`src/rtl/bu_req_arb_if.sv`:
```
// Channel-side and bus-unit-side signal bundle for the bus-unit request arbiter.
interface bu_req_arb_if #(
  parameter int unsigned NCH = 4,
  parameter int unsigned AW  = 64,
  parameter int unsigned DW  = 64
);
  localparam int unsigned GW = $clog2(NCH);

  // Channel side
  logic [NCH-1:0]    ch_wt_req;
  logic [NCH-1:0]    ch_rd_req;
  logic [NCH-1:0]    ch_rdl_req;
  logic [NCH*4-1:0]  ch_size;
  logic [NCH*AW-1:0] ch_pa;
  logic [NCH*DW-1:0] ch_wdata;
  logic [DW-1:0]     ch_rdata;
  logic [10:0]       ch_addr_count;
  logic [NCH-1:0]    ch_line_write;
  logic [NCH-1:0]    ch_entry_write;
  logic [NCH-1:0]    ch_rdy;
  logic [NCH-1:0]    ch_err;

  // Bus-unit side
  logic              bu_wt_req;
  logic              bu_rd_req;
  logic              bu_rdl_req;
  logic [3:0]        bu_size;
  logic [AW-1:0]     bu_pa;
  logic [DW-1:0]     bu_wdata;
  logic [DW-1:0]     bu_rdata;
  logic [10:0]       bu_addr_count;
  logic              bu_line_write;
  logic              bu_entry_write;
  logic              bu_rdy;
  logic              bu_err;

  // Status
  logic [GW-1:0]     grant_id;
  logic              busy;
  logic              tmo_pulse;

  // Arbiter view
  modport slave (
    input  ch_wt_req, ch_rd_req, ch_rdl_req, ch_size, ch_pa, ch_wdata,
    input  bu_rdata, bu_addr_count, bu_line_write, bu_entry_write, bu_rdy, bu_err,
    output ch_rdata, ch_addr_count, ch_line_write, ch_entry_write, ch_rdy, ch_err,
    output bu_wt_req, bu_rd_req, bu_rdl_req, bu_size, bu_pa, bu_wdata,
    output grant_id, busy, tmo_pulse
  );

  // Environment view (channels plus bus unit)
  modport master (
    output ch_wt_req, ch_rd_req, ch_rdl_req, ch_size, ch_pa, ch_wdata,
    output bu_rdata, bu_addr_count, bu_line_write, bu_entry_write, bu_rdy, bu_err,
    input  ch_rdata, ch_addr_count, ch_line_write, ch_entry_write, ch_rdy, ch_err,
    input  bu_wt_req, bu_rd_req, bu_rdl_req, bu_size, bu_pa, bu_wdata,
    input  grant_id, busy, tmo_pulse
  );
endinterface

```
`src/rtl/bu_req_arb.sv`:
```
// Bus-unit request arbiter: picks one of NCH channels (fixed or round-robin), holds the
// grant until the bus unit reports rdy/err or the timeout fires, and routes feedback.
module bu_req_arb #(
  parameter int unsigned NCH = 4,
  parameter int unsigned AW  = 64,
  parameter int unsigned DW  = 64,
  parameter int unsigned RR  = 0,
  parameter int unsigned TMO = 1023
) (
  input  logic         clk,
  input  logic         rst,
  bu_req_arb_if.slave  io_bus
);
  localparam int unsigned GW = $clog2(NCH);
  localparam int unsigned CW = $clog2(TMO + 2);

  typedef enum logic [0:0] {StIdle, StGrant} state_e;

  state_e         r_state, w_state_d;
  logic [GW-1:0]  r_grant_id, w_grant_id_d;
  logic [GW-1:0]  r_last_grant, w_last_grant_d;
  logic [CW-1:0]  r_cnt, w_cnt_d;

  logic [NCH-1:0] w_req;
  logic           w_any_req;
  logic [GW-1:0]  w_pick;
  logic [GW-1:0]  w_idx;
  logic           w_found;
  logic           w_busy;
  logic [GW-1:0]  w_gid;
  logic           w_tmo;
  logic           w_done;
  logic [NCH-1:0] w_onehot;

  assign w_req     = io_bus.ch_wt_req | io_bus.ch_rd_req | io_bus.ch_rdl_req;
  assign w_any_req = |w_req;

  // Outputs read as reset values while rst is held, even mid-grant.
  assign w_busy = (r_state == StGrant) && !rst;
  assign w_gid  = rst ? '0 : r_grant_id;

  // Timeout fires in the TMO-th grant cycle; rdy/err in that cycle take precedence.
  assign w_tmo  = (TMO != 0) && w_busy && (r_cnt == CW'(TMO - 1)) &&
                  !io_bus.bu_rdy && !io_bus.bu_err;
  assign w_done = w_busy && (io_bus.bu_rdy || io_bus.bu_err || w_tmo);

  // Arbitration: highest index (fixed) or first requester after last_grant (round-robin).
  always_comb begin
    w_pick  = '0;
    w_idx   = '0;
    w_found = 1'b0;
    if (RR == 0) begin
      for (int unsigned i = 0; i < NCH; i++) begin
        if (w_req[GW'(i)]) w_pick = GW'(i);
      end
    end else begin
      for (int unsigned k = 1; k <= NCH; k++) begin
        w_idx = GW'((32'(r_last_grant) + k) % NCH);
        if (!w_found && w_req[w_idx]) begin
          w_found = 1'b1;
          w_pick  = w_idx;
        end
      end
    end
  end

  // Next-state: IDLE -> GRANT on any request, GRANT -> IDLE on completion or timeout.
  always_comb begin
    w_state_d      = r_state;
    w_grant_id_d   = r_grant_id;
    w_last_grant_d = r_last_grant;
    w_cnt_d        = '0;
    unique case (r_state)
      StIdle: begin
        if (w_any_req) begin
          w_state_d      = StGrant;
          w_grant_id_d   = w_pick;
          w_last_grant_d = w_pick;
        end
      end
      StGrant: begin
        w_cnt_d = r_cnt + CW'(1);
        if (w_done) begin
          w_state_d = StIdle;
          w_cnt_d   = '0;
        end
      end
      default: w_state_d = StIdle;
    endcase
  end

  // State registers with synchronous reset.
  always_ff @(posedge clk) begin
    if (rst) begin
      r_state      <= StIdle;
      r_grant_id   <= '0;
      r_last_grant <= GW'(NCH - 1);
      r_cnt        <= '0;
    end else begin
      r_state      <= w_state_d;
      r_grant_id   <= w_grant_id_d;
      r_last_grant <= w_last_grant_d;
      r_cnt        <= w_cnt_d;
    end
  end

  assign w_onehot = w_busy ? (NCH'(1) << w_gid) : '0;

  assign io_bus.bu_wt_req      = io_bus.ch_wt_req[w_gid] & w_busy;
  assign io_bus.bu_rd_req      = io_bus.ch_rd_req[w_gid] & w_busy;
  assign io_bus.bu_rdl_req     = io_bus.ch_rdl_req[w_gid] & w_busy;
  assign io_bus.bu_size        = io_bus.ch_size[w_gid*4 +: 4];
  assign io_bus.bu_pa          = io_bus.ch_pa[w_gid*AW +: AW];
  assign io_bus.bu_wdata       = io_bus.ch_wdata[w_gid*DW +: DW];

  assign io_bus.ch_rdata       = io_bus.bu_rdata;
  assign io_bus.ch_addr_count  = io_bus.bu_addr_count;
  assign io_bus.ch_line_write  = w_onehot & {NCH{io_bus.bu_line_write}};
  assign io_bus.ch_entry_write = w_onehot & {NCH{io_bus.bu_entry_write}};
  assign io_bus.ch_rdy         = w_onehot & {NCH{io_bus.bu_rdy}};
  assign io_bus.ch_err         = w_onehot & {NCH{io_bus.bu_err | w_tmo}};

  assign io_bus.grant_id       = w_gid;
  assign io_bus.busy           = w_busy;
  assign io_bus.tmo_pulse      = w_tmo;
endmodule

```
`src/flat_wrapper.sv`:
```
// flat-port wrapper written by rule: the top's interface ports become plain ports
module bu_req_arb_flat 
#(
  parameter int unsigned NCH = 4,
  parameter int unsigned AW  = 64,
  parameter int unsigned DW  = 64,
  parameter int unsigned RR  = 0,
  parameter int unsigned TMO = 1023
)
  (clk, rst, io_bus_ch_wt_req, io_bus_ch_rd_req, io_bus_ch_rdl_req, io_bus_ch_size, io_bus_ch_pa, io_bus_ch_wdata, io_bus_bu_rdata, io_bus_bu_addr_count, io_bus_bu_line_write, io_bus_bu_entry_write, io_bus_bu_rdy, io_bus_bu_err, io_bus_ch_rdata, io_bus_ch_addr_count, io_bus_ch_line_write, io_bus_ch_entry_write, io_bus_ch_rdy, io_bus_ch_err, io_bus_bu_wt_req, io_bus_bu_rd_req, io_bus_bu_rdl_req, io_bus_bu_size, io_bus_bu_pa, io_bus_bu_wdata, io_bus_grant_id, io_bus_busy, io_bus_tmo_pulse);
  bu_req_arb_if #(.NCH(NCH), .AW(AW), .DW(DW)) io_bus_i ();
  input  logic clk;
  input  logic rst;
  input wire logic [$bits(io_bus_i.ch_wt_req)-1:0] io_bus_ch_wt_req;
  input wire logic [$bits(io_bus_i.ch_rd_req)-1:0] io_bus_ch_rd_req;
  input wire logic [$bits(io_bus_i.ch_rdl_req)-1:0] io_bus_ch_rdl_req;
  input wire logic [$bits(io_bus_i.ch_size)-1:0] io_bus_ch_size;
  input wire logic [$bits(io_bus_i.ch_pa)-1:0] io_bus_ch_pa;
  input wire logic [$bits(io_bus_i.ch_wdata)-1:0] io_bus_ch_wdata;
  input wire logic [$bits(io_bus_i.bu_rdata)-1:0] io_bus_bu_rdata;
  input wire logic [$bits(io_bus_i.bu_addr_count)-1:0] io_bus_bu_addr_count;
  input wire logic [$bits(io_bus_i.bu_line_write)-1:0] io_bus_bu_line_write;
  input wire logic [$bits(io_bus_i.bu_entry_write)-1:0] io_bus_bu_entry_write;
  input wire logic [$bits(io_bus_i.bu_rdy)-1:0] io_bus_bu_rdy;
  input wire logic [$bits(io_bus_i.bu_err)-1:0] io_bus_bu_err;
  output wire logic [$bits(io_bus_i.ch_rdata)-1:0] io_bus_ch_rdata;
  output wire logic [$bits(io_bus_i.ch_addr_count)-1:0] io_bus_ch_addr_count;
  output wire logic [$bits(io_bus_i.ch_line_write)-1:0] io_bus_ch_line_write;
  output wire logic [$bits(io_bus_i.ch_entry_write)-1:0] io_bus_ch_entry_write;
  output wire logic [$bits(io_bus_i.ch_rdy)-1:0] io_bus_ch_rdy;
  output wire logic [$bits(io_bus_i.ch_err)-1:0] io_bus_ch_err;
  output wire logic [$bits(io_bus_i.bu_wt_req)-1:0] io_bus_bu_wt_req;
  output wire logic [$bits(io_bus_i.bu_rd_req)-1:0] io_bus_bu_rd_req;
  output wire logic [$bits(io_bus_i.bu_rdl_req)-1:0] io_bus_bu_rdl_req;
  output wire logic [$bits(io_bus_i.bu_size)-1:0] io_bus_bu_size;
  output wire logic [$bits(io_bus_i.bu_pa)-1:0] io_bus_bu_pa;
  output wire logic [$bits(io_bus_i.bu_wdata)-1:0] io_bus_bu_wdata;
  output wire logic [$bits(io_bus_i.grant_id)-1:0] io_bus_grant_id;
  output wire logic [$bits(io_bus_i.busy)-1:0] io_bus_busy;
  output wire logic [$bits(io_bus_i.tmo_pulse)-1:0] io_bus_tmo_pulse;
  assign io_bus_i.ch_wt_req = io_bus_ch_wt_req;
  assign io_bus_i.ch_rd_req = io_bus_ch_rd_req;
  assign io_bus_i.ch_rdl_req = io_bus_ch_rdl_req;
  assign io_bus_i.ch_size = io_bus_ch_size;
  assign io_bus_i.ch_pa = io_bus_ch_pa;
  assign io_bus_i.ch_wdata = io_bus_ch_wdata;
  assign io_bus_i.bu_rdata = io_bus_bu_rdata;
  assign io_bus_i.bu_addr_count = io_bus_bu_addr_count;
  assign io_bus_i.bu_line_write = io_bus_bu_line_write;
  assign io_bus_i.bu_entry_write = io_bus_bu_entry_write;
  assign io_bus_i.bu_rdy = io_bus_bu_rdy;
  assign io_bus_i.bu_err = io_bus_bu_err;
  assign io_bus_ch_rdata = io_bus_i.ch_rdata;
  assign io_bus_ch_addr_count = io_bus_i.ch_addr_count;
  assign io_bus_ch_line_write = io_bus_i.ch_line_write;
  assign io_bus_ch_entry_write = io_bus_i.ch_entry_write;
  assign io_bus_ch_rdy = io_bus_i.ch_rdy;
  assign io_bus_ch_err = io_bus_i.ch_err;
  assign io_bus_bu_wt_req = io_bus_i.bu_wt_req;
  assign io_bus_bu_rd_req = io_bus_i.bu_rd_req;
  assign io_bus_bu_rdl_req = io_bus_i.bu_rdl_req;
  assign io_bus_bu_size = io_bus_i.bu_size;
  assign io_bus_bu_pa = io_bus_i.bu_pa;
  assign io_bus_bu_wdata = io_bus_i.bu_wdata;
  assign io_bus_grant_id = io_bus_i.grant_id;
  assign io_bus_busy = io_bus_i.busy;
  assign io_bus_tmo_pulse = io_bus_i.tmo_pulse;
  bu_req_arb #(.NCH(NCH), .AW(AW), .DW(DW), .RR(RR), .TMO(TMO)) u_core (.clk(clk), .rst(rst), .io_bus(io_bus_i));
endmodule
```
`config.mk`:
```
export PLATFORM = ihp-sg13g2
export DESIGN_NAME = bu_req_arb_flat
export DESIGN_NICKNAME = d
export VERILOG_FILES = /design/src/rtl/bu_req_arb_if.sv /design/src/rtl/bu_req_arb.sv /design/src/flat_wrapper.sv
export SDC_FILE = /design/constraint.sdc
export NUM_CORES = 1
export LEC_CHECK = 0
export BUFFER_PORTS_ARGS = -buffer_cell sg13g2_buf_4
export CAP_MARGIN = 30
export CORE_AREA = 20 20 272 275
export CTS_CLUSTER_SIZE = 6
export DETAILED_ROUTE_END_ITERATION = 10
export DIE_AREA = 0 0 292 295
export GPL_ROUTABILITY_DRIVEN = 0
export PLACE_DENSITY = 0.42
export SLEW_MARGIN = 20
export SYNTH_ARGS = -nofsm -noshare
export SYNTH_HDL_FRONTEND = slang
export SYNTH_SLANG_ARGS = --single-unit
```
`constraint.sdc`:
```
create_clock -name clk -period 1.6 [get_ports clk]
set_clock_uncertainty 0.05 [all_clocks]
set_input_delay 0.32 -clock clk [delete_from_list [all_inputs] [get_ports clk]]
set_output_delay 0.32 -clock clk [all_outputs]
set_load 0.1 [all_outputs]
```
After elaboration in Yosys (flattened, before gate mapping)
Index checks and enable logic that the tools add are counted.
{"block": "op_classes", "shifts": 4, "n_reduce_logical": 13, "muxes": 14, "order_cmp": 1, "n_eq_ne": 1, "n_bitwise": 11, "addsub": 1}
{"cell": "$shiftx A256 B9 Y64", "count": 2}
{"cell": "$and A4 B4 Y4", "count": 4}
{"cell": "$shiftx A16 B5 Y4", "count": 1}
{"cell": "$add A11 B1 Y11 const B", "count": 1}
{"cell": "$eq A11 B10 Y1 const B", "count": 1}
{"cell": "$or A4 B4 Y4", "count": 2}
{"cell": "$bmux W1 S2", "count": 3}
{"cell": "$mux W1", "count": 6}
{"cell": "$mux W2", "count": 3}
{"cell": "$logic_and A1 B1 Y1", "count": 5}
{"cell": "$mux W4", "count": 1}
{"cell": "$reduce_or A4 Y1", "count": 1}
{"cell": "$shl A1 B2 Y4 const A", "count": 1}
{"cell": "$and A1 B1 Y1", "count": 3}
{"cell": "$logic_not A1 Y1", "count": 3}
{"cell": "$lt A2 B3 Y1 const B", "count": 1}
{"cell": "$reduce_or A3 Y1", "count": 1}
{"cell": "$logic_or A1 B1 Y1", "count": 2}
{"cell": "$pmux W1 S2", "count": 1}
{"cell": "$reduce_and A2 Y1", "count": 1}
{"cell": "$not A1 Y1", "count": 1}
{"cell": "$or A1 B1 Y1", "count": 1}
{"block": "totals", "word_cells": 48, "register_bits": 14, "output_inout_bits": 230}

Longest topological paths before layout
Gate-level depths: netlist of the first run.
{"block": "logic_depth", "ltp_word": 9, "mapped_depth": 9, "ltp_nobuf": 4}

Worst setup path before layout of the first run
Ideal clock, no wire load.
{"block": "synth_timing", "path_type": "input to output", "startpoint": "in rst", "endpoint": "out io_bus_bu_pa[12]", "path_buffers": 2, "setup_slack_ns": -0.626, "arrival_ns": 1.856, "cell_stages": 4, "cell_sequence": "nor2b_2 > buf_8 > buf_1 > a221oi_1"}
{"block": "synth_between", "elab_chain_cells": 2}
{"item": "start, declared", "line": "flat_wrapper.sv:13", "text": "input logic rst;"}
{"item": "$mux W2", "line": "bu_req_arb.sv:40", "text": "assign w_gid = rst ? '0 : r_grant_id;"}
{"item": "net io_bus_grant_id[0]", "line": "flat_wrapper.sv:38", "text": "output wire logic [$bits(io_bus_i.grant_id)-1:0] io_bus_grant_id;"}
{"item": "$shiftx A256 B9 Y64", "line": "bu_req_arb.sv:113", "text": "assign io_bus.bu_pa = io_bus.ch_pa[w_gid*AW +: AW];"}
{"item": "end, declared", "line": "flat_wrapper.sv:36", "text": "output wire logic [$bits(io_bus_i.bu_pa)-1:0] io_bus_bu_pa;"}
The timed path passes the listed nets, and every way through them passes these cells.

Final worst setup path of the first run
{"block": "layout_timing", "startpoint": "reg u_core.r_grant_id[0]", "endpoint": "out io_bus_bu_wdata[6]"}
{"block": "layout_between", "elab_chain_cells": 2}
{"item": "start, declared", "line": "bu_req_arb.sv:20", "text": "logic [GW-1:0] r_grant_id, w_grant_id_d;"}
{"item": "start signal, assigned", "line": "bu_req_arb.sv:101", "text": "r_grant_id <= w_grant_id_d;"}
{"item": "$mux W2", "line": "bu_req_arb.sv:40"}
{"item": "$shiftx A256 B9 Y64", "line": "bu_req_arb.sv:114", "text": "assign io_bus.bu_wdata = io_bus.ch_wdata[w_gid*DW +: DW];"}
{"item": "end, declared", "line": "flat_wrapper.sv:37", "text": "output wire logic [$bits(io_bus_i.bu_wdata)-1:0] io_bus_bu_wdata;"}
No other way between the ends.

==> impl_metrics.xml, run 1 <==
<?xml version="1.0" encoding="UTF-8"?>
<metrics>
  <group name="final_layout">
    <metric name="post_route_cells_drive_above_1_share" unit="">0.6246</metric>
    <metric name="final_cell_mix" unit="">sg13g2_buf_4, sg13g2_a22oi_1, sg13g2_buf_8</metric>
    <metric name="seqCellArea" unit="sq um">689.5</metric>
    <metric name="layout.core_utilization" unit="">0.3416</metric>
    <metric name="final_nets" unit="">2120</metric>
    <metric name="final_area" unit="sq mm">0.02143</metric>
    <metric name="area.growth.synth_to_final" unit="%">158.4</metric>
    <metric name="diodes" unit="">0</metric>
    <metric name="combined_area_of_the_multi_input_logic_cells" unit="sq mm">0.006439</metric>
    <metric name="final_common_cell" unit="">sg13g2_buf_4</metric>
    <metric name="final_std_cells_w_o_fill" unit="">1497</metric>
    <metric name="fillerInstances" unit="">4226</metric>
  </group>
  <group name="setup_path">
    <metric name="cpPeakStageDelay" unit="ns">0.23</metric>
    <metric name="start_kind" unit="">register</metric>
    <metric name="critical_path.cell_chain" unit="">nor2b_2, nor2b_2, buf_8, buf_1, a22oi_1, nand2_2, buf_8</metric>
    <metric name="kind_of_capture_point_of_the_worst_setup_path" unit="">primary output</metric>
    <metric name="timing.rr.end" unit="">u_core.r_cnt[9]</metric>
    <metric name="reg2regPathDepth" unit="">4</metric>
    <metric name="cp_data_arrival_time" unit="ns">1.21</metric>
    <metric name="crit_reg_reg_startpoint" unit="">u_core.r_cnt[0]</metric>
    <metric name="cp_slowest_cell" unit="">sg13g2_dfrbpq_2</metric>
    <metric name="worstSetupPathType" unit="">reg -&gt; out</metric>
    <metric name="highest_fanout_seen_on_the_critical_path" unit="">8</metric>
    <metric name="rrSetupSlack" unit="ns">0.40</metric>
    <metric name="required" unit="ns">1.23</metric>
    <metric name="worst-path-buf-inv" unit="">3</metric>
    <metric name="cpLargestDelayFamily" unit="">buffers and inverters</metric>
  </group>
  <group name="global_route">
    <metric name="grt_pass1_wl" unit="mm">90.06</metric>
    <metric name="grt_pass1_vias" unit="">9517</metric>
    <metric name="gr-usage-all-layers" unit="">0.09952</metric>
    <metric name="grt_antenna_before_repair" unit="">0</metric>
    <metric name="grt_start_max_net_pins" unit="">9</metric>
    <metric name="globalRouteOverflowTotal" unit="">0</metric>
  </group>
  <group name="placement">
    <metric name="io_buffers" unit="">700</metric>
    <metric name="placement.cell_area" unit="sq mm">0.01954</metric>
    <metric name="place_hpwl" unit="mm">62.51</metric>
    <metric name="post-place-cells" unit="">1479</metric>
  </group>
  <group name="synth">
    <metric name="synth.distinct_cells" unit="">32</metric>
    <metric name="postSynthRegisterBits" unit="">14</metric>
    <metric name="ys_top_cells_by_area" unit="">sg13g2_a22oi_1, sg13g2_mux2_1, sg13g2_buf_1</metric>
    <metric name="netlist_area" unit="sq mm">0.008295</metric>
    <metric name="synth.largest_area_cell" unit="">sg13g2_a22oi_1</metric>
    <metric name="synth.yosys.warnings" unit="">1</metric>
    <metric name="synth.yosys.chip_area" unit="sq mm">0.008286</metric>
    <metric name="synth_largest_type_area_fraction" unit="">0.3116</metric>
    <metric name="syn_inst" unit="">762</metric>
    <metric name="syn_area_per_cell" unit="sq um">10.89</metric>
    <metric name="synth_seq_area_share" unit="">0.08277</metric>
  </group>
  <group name="min_path">
    <metric name="worst_min_path_class" unit="">reg -&gt; reg</metric>
    <metric name="worstHoldPathCells" unit="">2</metric>
    <metric name="hold-path-endpoint" unit="">u_core.r_cnt[9]</metric>
    <metric name="holdCritStartpoint" unit="">u_core.r_cnt[9]</metric>
  </group>
  <group name="pwr">
    <metric name="power.ir.vdd_worst" unit="mV">6.745</metric>
    <metric name="power" unit="mW">5.118</metric>
    <metric name="power_density" unit="mW/mm^2">238.8</metric>
    <metric name="power.static_leakage" unit="nW">2833</metric>
  </group>
  <group name="floorplan">
    <metric name="tap-cell-count" unit="">0</metric>
    <metric name="coreArea" unit="sq mm">0.06275</metric>
    <metric name="pin_count" unit="">851</metric>
    <metric name="chipWidth" unit="um">292</metric>
    <metric name="dieHeight" unit="um">295</metric>
    <metric name="dieArea" unit="sq mm">0.08614</metric>
    <metric name="row_count" unit="">66</metric>
    <metric name="initial_utilization" unit="">0.1322</metric>
  </group>
  <group name="cts">
    <metric name="h-tree-depth" unit="">1</metric>
    <metric name="cts_sinks" unit="">14</metric>
    <metric name="root_buffer" unit="">sg13g2_buf_8</metric>
    <metric name="tritoncts_clock_tree" unit="">done</metric>
    <metric name="cts_max_path_buffers" unit="">2</metric>
    <metric name="clkLatencyLatePin" unit="ns">0.13</metric>
    <metric name="cts.clk_slew.worst_paths" unit="ns">0.03</metric>
    <metric name="cts_made_buffers" unit="">3</metric>
    <metric name="postCtsHoldBufs" unit="">0</metric>
  </group>
  <group name="run">
    <metric name="drv_cap" unit="">0</metric>
  </group>
  <group name="sta">
    <metric name="fin_crit_sh" unit="">0.9848</metric>
    <metric name="fanout_violations" unit="">0</metric>
    <metric name="relSlewSlack" unit="">0.8398</metric>
    <metric name="final-hold-violation-count" unit="">0</metric>
    <metric name="fin_hold_ws" unit="ns">0.2779</metric>
    <metric name="unrepaired_setup_endpoints_after_global_routing" unit="">yes</metric>
    <metric name="layout_min_cycle_time" unit="ns">1.576</metric>
    <metric name="timing.final.setup_violations" unit="">0</metric>
    <metric name="fmaxAchievable" unit="MHz">634.7</metric>
    <metric name="number_of_slew_limit_violations_in_the_final_report" unit="">0</metric>
    <metric name="tightestPinTransition" unit="ns">0.4016</metric>
  </group>
  <group name="status">
    <metric name="status" unit="">finished, final reports clean</metric>
  </group>
  <group name="drt">
    <metric name="wl" unit="mm">68.79</metric>
    <metric name="vias" unit="">8719</metric>
    <metric name="routed_wire_length_per_instance" unit="um">45.95</metric>
    <metric name="metal2Wirelength" unit="mm">34.55</metric>
    <metric name="route.metal3.wl" unit="mm">32.10</metric>
    <metric name="drcViolationCount" unit="">0</metric>
    <metric name="detail-route-antenna-nets" unit="">0</metric>
    <metric name="detail_route.vias_per_cell" unit="">5.824</metric>
    <metric name="metal4RoutedLength" unit="mm">1.523</metric>
    <metric name="detail_route.first_pass.iterations" unit="">5</metric>
    <metric name="drt_iter0_drc" unit="">526</metric>
  </group>
</metrics>
-- power breakdown --
group	total (mW)	switching [mW]	internal [mW]
registers	0.491	0.00838	0.483
clock network	0.227	0.0861	0.139
logic	4.40	2.44	1.96
total	5.12	2.54	2.58
-- flip-flops by register name, indices dropped and copies added, names as in the netlist --
signal             flops
u_core.r_cnt          11
u_core.r_grant_id      2
u_core.r_state         1
-- per-stage QoR --
step	TNS [ns]	worst slack [ns]
after floorplan	-11.18	-0.3271
after global placement	-0.01175	-0.006992
after detailed placement	-0.2142	-0.03670
after CTS	-0.003583	-0.001995
after global routing	-2.501	-0.05207
final	0	0.02435
-- worst reg2reg max path: cells and delay by family (launching register included) --
family	cells	stage delay, ns
XOR/XNOR	1	0.14
flip-flops	1	0.25
AND/OR/NAND/NOR	3	0.65
-- synth_stat cells, drive strengths merged --
library cell and instances:
a21oi 9, a221oi 15, a22oi 238, and2 8
and3 1, buf 157, dfrbpq 14, inv 6
mux2 44, nand2 88, nand2b 36, nand3 1
nand4 3, nor2 41, nor2b 4, nor3 8
nor4 2, o21ai 74, or2 1, or3 1
tiehi 1, xnor2 8, xor2 2
-- cell families (layout without fill, tap and decap cells) --
| logic type | Yosys count | count (layout) | share of synthesized area |
|---|---|---|---|
| XOR/XNOR | 10 | 10 | 0.01752 |
| multiplexers | 44 | 44 | 0.09634 |
| AO/OA/AOI/OAI | 336 | 336 | 0.4287 |
| flip-flops | 14 | 14 | 0.08277 |
| AND/OR/NAND/NOR | 194 | 194 | 0.1922 |
| other | 1 | 14 | 0.0008758 |
| buffers and inverters | 163 | 885 | 0.1815 |
-- worst max-delay path by stage --
| stage | start | endpoint | slack (ns) | depth (start not counted) |
|---|---|---|---|---|
| after floorplan | rst | io_bus_bu_pa[15] | -0.33 | 6 |
| after global placement | u_core.r_grant_id[1] | io_bus_bu_pa[5] | -0.007 | 6 |
| after detailed placement | rst | io_bus_bu_size[3] | -0.04 | 8 |
| after CTS | u_core.r_grant_id[0] | io_bus_bu_wdata[59] | -0.002 | 8 |
| after global routing | u_core.r_grant_id[0] | io_bus_bu_size[3] | -0.05 | 7 |
| final | u_core.r_grant_id[0] | io_bus_bu_wdata[6] | 0.02 | 7 |
-- final cells by class --
cell class / count / share of cell area
Clock buffer: 3 / 0.003301
Inverter: 6 / 0.001862
Multi-Input combinational cell: 584 / 0.3004
Sequential cell: 14 / 0.03217
Tie cell: 14 / 0.004741
Timing Repair Buffer: 876 / 0.6575
-- per-layer routing --
metal,track usage,vias to the layer above,part of all wire
Metal5,0.003426,-,0.0090
Metal4,0.003086,14,0.022
Metal3,0.1680,201,0.47
Metal2,0.2299,4227,0.50
Metal1,-,4277,-
-- timing repair --
| item | 4_1_cts | 5_1_grt |
|---|---|---|
| endpoints found under the setup margin | 150 | 144 |
| setup buffers | 1 | 14 |
| pin swaps | 3 | 126 |
| gates resized for setup | 77 | 115 |
Note: power is estimated with default switching activity, not from simulation.
==> run 2: changes to the inputs <==
Settings changed: CTS_BUF_LIST set to sg13g2_buf_4, PLACE_DENSITY 0.42 to 0.43.
==> run 2 against run 1 <==
Against the previous run:
- the flow now finishes with violations (negative setup slack)
- first-iteration DRC count decreased by 1.1%
- sequential power hardly changed
- critical endpoint is now io_bus_bu_pa[52]
- critical path depth is 1 higher
- fmax fell by 4.0%
- count of clock-buffer cells in the layout unchanged
- die area unchanged
- clock power decreased by 33%
- combinational power is 5.9% higher
- final area rose by 7.2%
- setup slack worse by 0.065 ns
==> impl_metrics.xml, run 2 (synthesized netlist as in run 1, its figures left out) <==
<?xml version="1.0" encoding="UTF-8"?>
<metrics>
  <group name="drt">
    <metric name="routed_wire_length_per_instance" unit="um">46.72</metric>
    <metric name="wl" unit="mm">70.83</metric>
    <metric name="drt_iter0_drc" unit="">520</metric>
    <metric name="metal4RoutedLength" unit="mm">2.250</metric>
    <metric name="route.metal3.wl" unit="mm">33.06</metric>
    <metric name="detail_route.first_pass.iterations" unit="">5</metric>
    <metric name="vias" unit="">8910</metric>
    <metric name="detail-route-antenna-nets" unit="">0</metric>
    <metric name="detail_route.vias_per_cell" unit="">5.877</metric>
    <metric name="drcViolationCount" unit="">0</metric>
    <metric name="metal2Wirelength" unit="mm">34.45</metric>
  </group>
  <group name="floorplan">
    <metric name="coreArea" unit="sq mm">0.06275</metric>
    <metric name="chipWidth" unit="um">292</metric>
    <metric name="tap-cell-count" unit="">0</metric>
    <metric name="row_count" unit="">66</metric>
    <metric name="dieArea" unit="sq mm">0.08614</metric>
    <metric name="pin_count" unit="">851</metric>
    <metric name="dieHeight" unit="um">295</metric>
    <metric name="initial_utilization" unit="">0.1322</metric>
  </group>
  <group name="run">
    <metric name="drv_cap" unit="">0</metric>
  </group>
  <group name="sta">
    <metric name="layout_min_cycle_time" unit="ns">1.641</metric>
    <metric name="unrepaired_setup_endpoints_after_global_routing" unit="">yes</metric>
    <metric name="final-hold-violation-count" unit="">0</metric>
    <metric name="fmaxAchievable" unit="MHz">609.5</metric>
    <metric name="postLayoutSetupSlackWorst" unit="ns">-0.04081</metric>
    <metric name="relSlewSlack" unit="">0.8526</metric>
    <metric name="timing.final.setup_violations" unit="">20</metric>
    <metric name="tightestPinTransition" unit="ns">0.3697</metric>
    <metric name="fanout_violations" unit="">0</metric>
    <metric name="fin_crit_sh" unit="">1.026</metric>
    <metric name="number_of_slew_limit_violations_in_the_final_report" unit="">0</metric>
  </group>
  <group name="setup_path">
    <metric name="critical_path.cell_chain" unit="">buf_1, buf_8, buf_16, buf_4, mux2_1, a22oi_1, o21ai_1, buf_8</metric>
    <metric name="highest_fanout_seen_on_the_critical_path" unit="">7</metric>
    <metric name="cpPeakStageDelay" unit="ns">0.23</metric>
    <metric name="kind_of_capture_point_of_the_worst_setup_path" unit="">primary output</metric>
    <metric name="critical-path-top-cell-by-count" unit="">sg13g2_buf_8</metric>
    <metric name="cp_data_arrival_time" unit="ns">1.27</metric>
    <metric name="cp_slowest_cell" unit="">sg13g2_dfrbpq_2</metric>
    <metric name="start_kind" unit="">register</metric>
    <metric name="required" unit="ns">1.23</metric>
    <metric name="worstSetupPathType" unit="">reg -&gt; out</metric>
  </group>
  <group name="cts">
    <metric name="cts_made_buffers" unit="">3</metric>
    <metric name="clkLatencyLatePin" unit="ns">0.18</metric>
    <metric name="cts_max_path_buffers" unit="">2</metric>
    <metric name="h-tree-depth" unit="">1</metric>
    <metric name="postCtsHoldBufs" unit="">0</metric>
    <metric name="cts_sinks" unit="">14</metric>
    <metric name="root_buffer" unit="">sg13g2_buf_4</metric>
    <metric name="cts.clk_slew.worst_paths" unit="ns">0.05</metric>
    <metric name="tritoncts_clock_tree" unit="">done</metric>
  </group>
  <group name="global_route">
    <metric name="grt_pass1_wl" unit="mm">92.22</metric>
    <metric name="globalRouteOverflowTotal" unit="">0</metric>
    <metric name="gr-usage-all-layers" unit="">0.1020</metric>
    <metric name="grt_pass1_vias" unit="">9860</metric>
    <metric name="grt_start_max_net_pins" unit="">9</metric>
    <metric name="grt_antenna_before_repair" unit="">0</metric>
  </group>
  <group name="final_layout">
    <metric name="final_area" unit="sq mm">0.02297</metric>
    <metric name="fillerInstances" unit="">4136</metric>
    <metric name="diodes" unit="">0</metric>
    <metric name="final_common_cell" unit="">sg13g2_buf_4</metric>
    <metric name="area.growth.synth_to_final" unit="%">176.9</metric>
    <metric name="registers.top_by_ff_count" unit="">u_core.r_cnt</metric>
    <metric name="final_nets" unit="">2139</metric>
    <metric name="biggestRegsByFlops" unit="">u_core.r_cnt: 11 flops, u_core.r_grant_id: 2 flops, u_core.r_state: 1 flops</metric>
    <metric name="largest_reg_flops" unit="">11</metric>
    <metric name="final_std_cells_w_o_fill" unit="">1516</metric>
    <metric name="final_cell_mix" unit="">sg13g2_buf_4, sg13g2_a22oi_1, sg13g2_buf_8</metric>
    <metric name="post_route_cells_drive_above_1_share" unit="">0.6332</metric>
  </group>
  <group name="status">
    <metric name="status" unit="">complete, but fails checks</metric>
    <metric name="violated_checks" unit="">negative setup slack</metric>
  </group>
  <group name="pwr">
    <metric name="power_density" unit="mW/mm^2">230.9</metric>
    <metric name="p_seq_frac" unit="">0.092</metric>
    <metric name="power" unit="mW">5.303</metric>
    <metric name="power.ir.vdd_worst" unit="mV">7.947</metric>
    <metric name="power.static_leakage" unit="nW">2789</metric>
    <metric name="switching_share" unit="">0.4857</metric>
    <metric name="switching_power" unit="mW">2.575</metric>
    <metric name="clkPwrFrac" unit="">0.028</metric>
    <metric name="cell_internal_pwr" unit="mW">2.725</metric>
    <metric name="comb_power_share" unit="">0.880</metric>
  </group>
  <group name="placement">
    <metric name="io_buffers" unit="">700</metric>
    <metric name="placement.cell_area" unit="sq mm">0.01959</metric>
    <metric name="place_hpwl" unit="mm">64.17</metric>
    <metric name="post-place-cells" unit="">1485</metric>
  </group>
  <group name="min_path">
    <metric name="worst_min_path_class" unit="">reg -&gt; reg</metric>
  </group>
</metrics>
==> run 2: cell types whose count changed in the layout (fill, tap and decap cells not counted), sizes merged <==
cell,delta
buf,+19
==> run 2: final cells by class <==
| type | instances | area (sq um) | area share |
|---|---|---|---|
| Timing Repair Buffer | 895 | 15630 | 0.6806 |
| Sequential cell | 14 | 696.7 | 0.03033 |
| Clock buffer | 3 | 43.55 | 0.001896 |
| Inverter | 6 | 41.73 | 0.001817 |
| Tie cell | 14 | 101.6 | 0.004423 |
| Multi-Input combinational cell | 584 | 6452 | 0.2809 |
==> run 2: path summary, 6_finish.rpt <==
kind / depth (start not counted) / slack, ns / start / endpoint
worst max-delay path: 8 / -0.04 / u_core.r_grant_id[0] / io_bus_bu_pa[52]
worst min-delay path: 2 / 0.28 / u_core.r_cnt[10] / u_core.r_cnt[10]
worst max register to register: 7 / 0.39 / u_core.r_state / u_core.r_cnt[6]
worst min register to register: 2 / 0.28 / u_core.r_cnt[10] / u_core.r_cnt[10]
==> run 2: per-stage QoR <==
step           utilization  hold WS [ns]  setup WS [ns]  TNS, ns
2_1_floorplan            -        0.2463        -0.3271   -11.18
3_3_place_gp        0.3122        0.2640       -0.05299  -0.2210
3_5_place_dp        0.3122        0.2605       -0.04391  -0.2259
4_1_cts             0.3414        0.2778       -0.06701   -2.207
5_1_grt             0.3661        0.2969        -0.1351   -11.42
6_report            0.3661        0.2790       -0.04081  -0.2967
==> run 2: per-layer routing <==
metal,vias to the layer above,GRT usage,part of all wire
Metal5,-,0.005618,0.015
Metal4,36,0.006881,0.032
Metal3,251,0.1754,0.47
Metal2,4304,0.2251,0.49
Metal1,4319,-,-
==> run 2: worst max-delay path, delay by kind of cell (launching register included) <==
kind | cells | cell delay, ns
buffers and inverters | 5 | 0.49
DFF | 1 | 0.23
AOI/OAI and AO/OA | 2 | 0.19
muxes | 1 | 0.18
==> run 2: power groups by stage <==
stage	clock [mW]	sequential, mW	combinational, mW
2_1_floorplan	0	0.487	2.58
3_3_place_gp	0	0.496	3.93
3_5_place_dp	0	0.495	3.93
4_1_cts	0.152	0.490	4.43
5_1_grt	0.165	0.490	4.83
6_report	0.151	0.488	4.66
==> run 2: repair_timing <==
item	CTS	global route
setup buffers	7	22
cloned	0	0
setup endpoints to repair	152	151
resized for setup	207	130
pin swaps	107	115
==> run 3: changes to the inputs <==
Settings changed: CELL_PAD_IN_SITES_DETAIL_PLACEMENT set to 2, CELL_PAD_IN_SITES_GLOBAL_PLACEMENT set to 2, CORE_AREA 20 20 272 275 to not set, CORE_MARGIN set to 20, CORE_UTILIZATION set to 13, DIE_AREA 0 0 292 295 to not set, PLACE_DENSITY 0.43 to 0.85.
==> run 3 against run 2 <==
Against the previous run:
- the flow still finishes with violations (negative setup slack)
- setup slack got worse by 0.053 ns
- first-iteration DRC count increased by 23%
- final area decreased by 0.17%
- core utilization decreased by 0.13 points
- sequential share of layout area about the same
- non-clock buffer count increased by 1
- via count increased by 7.8%
- fmax decreased by 3.2%
- power increased by 3.3%
- worst hold slack improved by 0.0060 ns
- largest cell class unchanged
- highest routed layer unchanged
==> impl_metrics.xml, run 3 (synthesized netlist as in run 1, its figures left out) <==
<?xml version="1.0" encoding="UTF-8"?>
<metrics>
  <group name="floorplan">
    <metric name="pin_count" unit="">851</metric>
    <metric name="tap-cell-count" unit="">0</metric>
    <metric name="row_count" unit="">66</metric>
    <metric name="initial_utilization" unit="">0.1319</metric>
    <metric name="coreArea" unit="sq mm">0.06287</metric>
    <metric name="dieHeight" unit="um">292.6</metric>
    <metric name="chipWidth" unit="um">292.6</metric>
    <metric name="dieArea" unit="sq mm">0.08562</metric>
  </group>
  <group name="drt">
    <metric name="detail_route.first_pass.iterations" unit="">5</metric>
    <metric name="routed_wire_length_per_instance" unit="um">54.44</metric>
    <metric name="detail-route-antenna-nets" unit="">0</metric>
    <metric name="vias" unit="">9606</metric>
    <metric name="detail_route.vias_per_cell" unit="">6.332</metric>
    <metric name="wl" unit="mm">82.59</metric>
    <metric name="drcViolationCount" unit="">0</metric>
    <metric name="drt_iter0_drc" unit="">642</metric>
  </group>
  <group name="final_layout">
    <metric name="registers.top_by_ff_count" unit="">u_core.r_cnt</metric>
    <metric name="biggestRegsByFlops" unit="">u_core.r_cnt: 11 flops, u_core.r_grant_id: 2 flops, u_core.r_state: 1 flops</metric>
    <metric name="final_nets" unit="">2140</metric>
    <metric name="layout.core_utilization" unit="">0.3648</metric>
    <metric name="final_area" unit="sq mm">0.02293</metric>
    <metric name="diodes" unit="">0</metric>
    <metric name="final_common_cell" unit="">sg13g2_buf_4</metric>
    <metric name="combined_area_of_the_multi_input_logic_cells" unit="sq mm">0.006461</metric>
    <metric name="final_cell_mix" unit="">sg13g2_buf_4, sg13g2_a22oi_1, sg13g2_buf_8</metric>
    <metric name="area.growth.synth_to_final" unit="%">176.4</metric>
    <metric name="post_route_cells_drive_above_1_share" unit="">0.6381</metric>
    <metric name="fillerInstances" unit="">4245</metric>
    <metric name="seqCellArea" unit="sq um">696.7</metric>
    <metric name="largest_reg_flops" unit="">11</metric>
  </group>
  <group name="pwr">
    <metric name="power_density" unit="mW/mm^2">238.8</metric>
    <metric name="power.static_leakage" unit="nW">2806</metric>
    <metric name="cell_internal_pwr" unit="mW">2.750</metric>
    <metric name="p_seq_frac" unit="">0.089</metric>
    <metric name="clkPwrFrac" unit="">0.027</metric>
    <metric name="switching_share" unit="">0.4972</metric>
    <metric name="power.ir.vdd_worst" unit="mV">4.676</metric>
    <metric name="comb_power_share" unit="">0.884</metric>
    <metric name="switching_power" unit="mW">2.722</metric>
  </group>
  <group name="global_route">
    <metric name="groute.layer.metal4.usage" unit="">0.004487</metric>
    <metric name="globalRoutemetal3Util" unit="">0.1797</metric>
    <metric name="grt_start_max_net_pins" unit="">9</metric>
    <metric name="grtUsagemetal2" unit="">0.2808</metric>
    <metric name="top_usage_layer" unit="">Metal2</metric>
    <metric name="globalRouteOverflowTotal" unit="">0</metric>
    <metric name="grt_pass1_wl" unit="mm">103.7</metric>
    <metric name="grt_antenna_before_repair" unit="">0</metric>
    <metric name="gr-usage-all-layers" unit="">0.1146</metric>
    <metric name="grt_pass1_vias" unit="">10160</metric>
  </group>
  <group name="cts">
    <metric name="cts.clk_slew.worst_paths" unit="ns">0.06</metric>
    <metric name="postCtsHoldBufs" unit="">0</metric>
    <metric name="cts_max_path_buffers" unit="">2</metric>
    <metric name="tritoncts_clock_tree" unit="">done</metric>
    <metric name="h-tree-depth" unit="">1</metric>
    <metric name="root_buffer" unit="">sg13g2_buf_4</metric>
    <metric name="cts_made_buffers" unit="">3</metric>
    <metric name="clkLatencyLatePin" unit="ns">0.18</metric>
    <metric name="cts_sinks" unit="">14</metric>
  </group>
  <group name="sta">
    <metric name="layout_min_cycle_time" unit="ns">1.694</metric>
    <metric name="number_of_slew_limit_violations_in_the_final_report" unit="">0</metric>
    <metric name="timing.final.setup_violations" unit="">95</metric>
    <metric name="postLayoutSetupSlackWorst" unit="ns">-0.09431</metric>
    <metric name="unrepaired_setup_endpoints_after_global_routing" unit="">yes</metric>
    <metric name="final-hold-violation-count" unit="">0</metric>
    <metric name="fanout_violations" unit="">0</metric>
    <metric name="relSlewSlack" unit="">0.8518</metric>
    <metric name="fmaxAchievable" unit="MHz">590.2</metric>
    <metric name="fin_crit_sh" unit="">1.059</metric>
    <metric name="tightestPinTransition" unit="ns">0.3716</metric>
  </group>
  <group name="setup_path">
    <metric name="highest_fanout_seen_on_the_critical_path" unit="">8</metric>
    <metric name="worstSetupPathType" unit="">reg -&gt; out</metric>
    <metric name="rrSetupSlack" unit="ns">0.34</metric>
    <metric name="kind_of_capture_point_of_the_worst_setup_path" unit="">primary output</metric>
    <metric name="reg2regPathDepth" unit="">7</metric>
    <metric name="start_kind" unit="">register</metric>
    <metric name="crit_reg_reg_startpoint" unit="">u_core.r_cnt[8]</metric>
    <metric name="cp_data_arrival_time" unit="ns">1.32</metric>
    <metric name="required" unit="ns">1.23</metric>
    <metric name="timing.rr.end" unit="">u_core.r_cnt[10]</metric>
  </group>
  <group name="placement">
    <metric name="io_buffers" unit="">700</metric>
    <metric name="dp_slack" unit="ns">-0.1065</metric>
    <metric name="place_hpwl" unit="mm">67.92</metric>
    <metric name="placement.cell_area" unit="sq mm">0.01944</metric>
  </group>
  <group name="min_path">
    <metric name="worstHoldPathCells" unit="">2</metric>
    <metric name="holdCritStartpoint" unit="">u_core.r_cnt[9]</metric>
    <metric name="worst_min_path_class" unit="">reg -&gt; reg</metric>
    <metric name="hold-path-endpoint" unit="">u_core.r_cnt[9]</metric>
  </group>
  <group name="run">
    <metric name="drv_cap" unit="">0</metric>
  </group>
  <group name="status">
    <metric name="violated_checks" unit="">negative setup slack</metric>
    <metric name="status" unit="">complete, but fails checks</metric>
  </group>
</metrics>
[run 3: cell count changes in the layout (fill, tap and decap cells not counted), sizes merged]
cell  change
buf       +1
[run 3: worst max path at each step]
stage	start	cells after the start	slack [ns]	to
global route	u_core.r_grant_id[0]	7	-0.18	io_bus_bu_wdata[6]
CTS	u_core.r_grant_id[0]	7	-0.06	io_bus_bu_wdata[8]
finish	u_core.r_grant_id[0]	8	-0.09	io_bus_bu_pa[51]
detailed placement	rst	9	-0.11	io_bus_bu_wdata[14]
floorplan	rst	6	-0.33	io_bus_bu_pa[15]
global placement	rst	9	-0.07	io_bus_bu_wdata[45]
[run 3: what timing repair did]
action | 4_1_cts | 5_1_grt
resized for setup | 210 | 141
setup buffers | 14 | 17
pin swaps | 106 | 115
setup endpoints to repair | 150 | 151
[run 3: area by class of cell]
| cell class | count | area share |
|---|---|---|
| clock buffers | 3 | 0.001899 |
| tie cells | 14 | 0.004431 |
| inverters | 6 | 0.001820 |
| repair buffers | 896 | 0.6797 |
| multi-input cells | 584 | 0.2817 |
| flip-flops and latches | 14 | 0.03038 |
[run 3: per-stage QoR]
step                      total power [mW]  setup TNS [ns]  hold WS [ns]  cells
after floorplan                      3.071          -11.18        0.2463    775
after global placement               4.399          -3.354        0.2651   1483
after detailed placement             4.453          -5.143        0.2669   1483
after CTS                            5.127          -1.873        0.2918   1500
after global routing                 5.628          -14.51        0.3124   1517
final                                5.475          -2.672        0.2851   1517
[run 3: power groups by stage]
stage	registers [mW]	clock network, mW	logic [mW]
3_3_place_gp	0.493	0	3.91
4_1_cts	0.486	0.152	4.49
6_report	0.487	0.150	4.84
3_5_place_dp	0.494	0	3.96
5_1_grt	0.487	0.168	4.97
2_1_floorplan	0.487	0	2.58
[run 3: metal layers]
metal / vias to the layer above / wire length [um]
Metal1: 4321 / -
Metal2: 4914 / 44050
Metal3: 351 / 35200
Metal4: 20 / 2630
Metal5: - / 707
[run 3: critical path: stages (launching register included)]
cell and delay, ns:
sg13g2_dfrbpq_2 0.22, sg13g2_buf_2 0.10, sg13g2_buf_8 0.09, sg13g2_buf_8 0.10, sg13g2_buf_16 0.08, sg13g2_mux2_1 0.17
sg13g2_a22oi_1 0.12, sg13g2_o21ai_1 0.12, sg13g2_buf_8 0.14
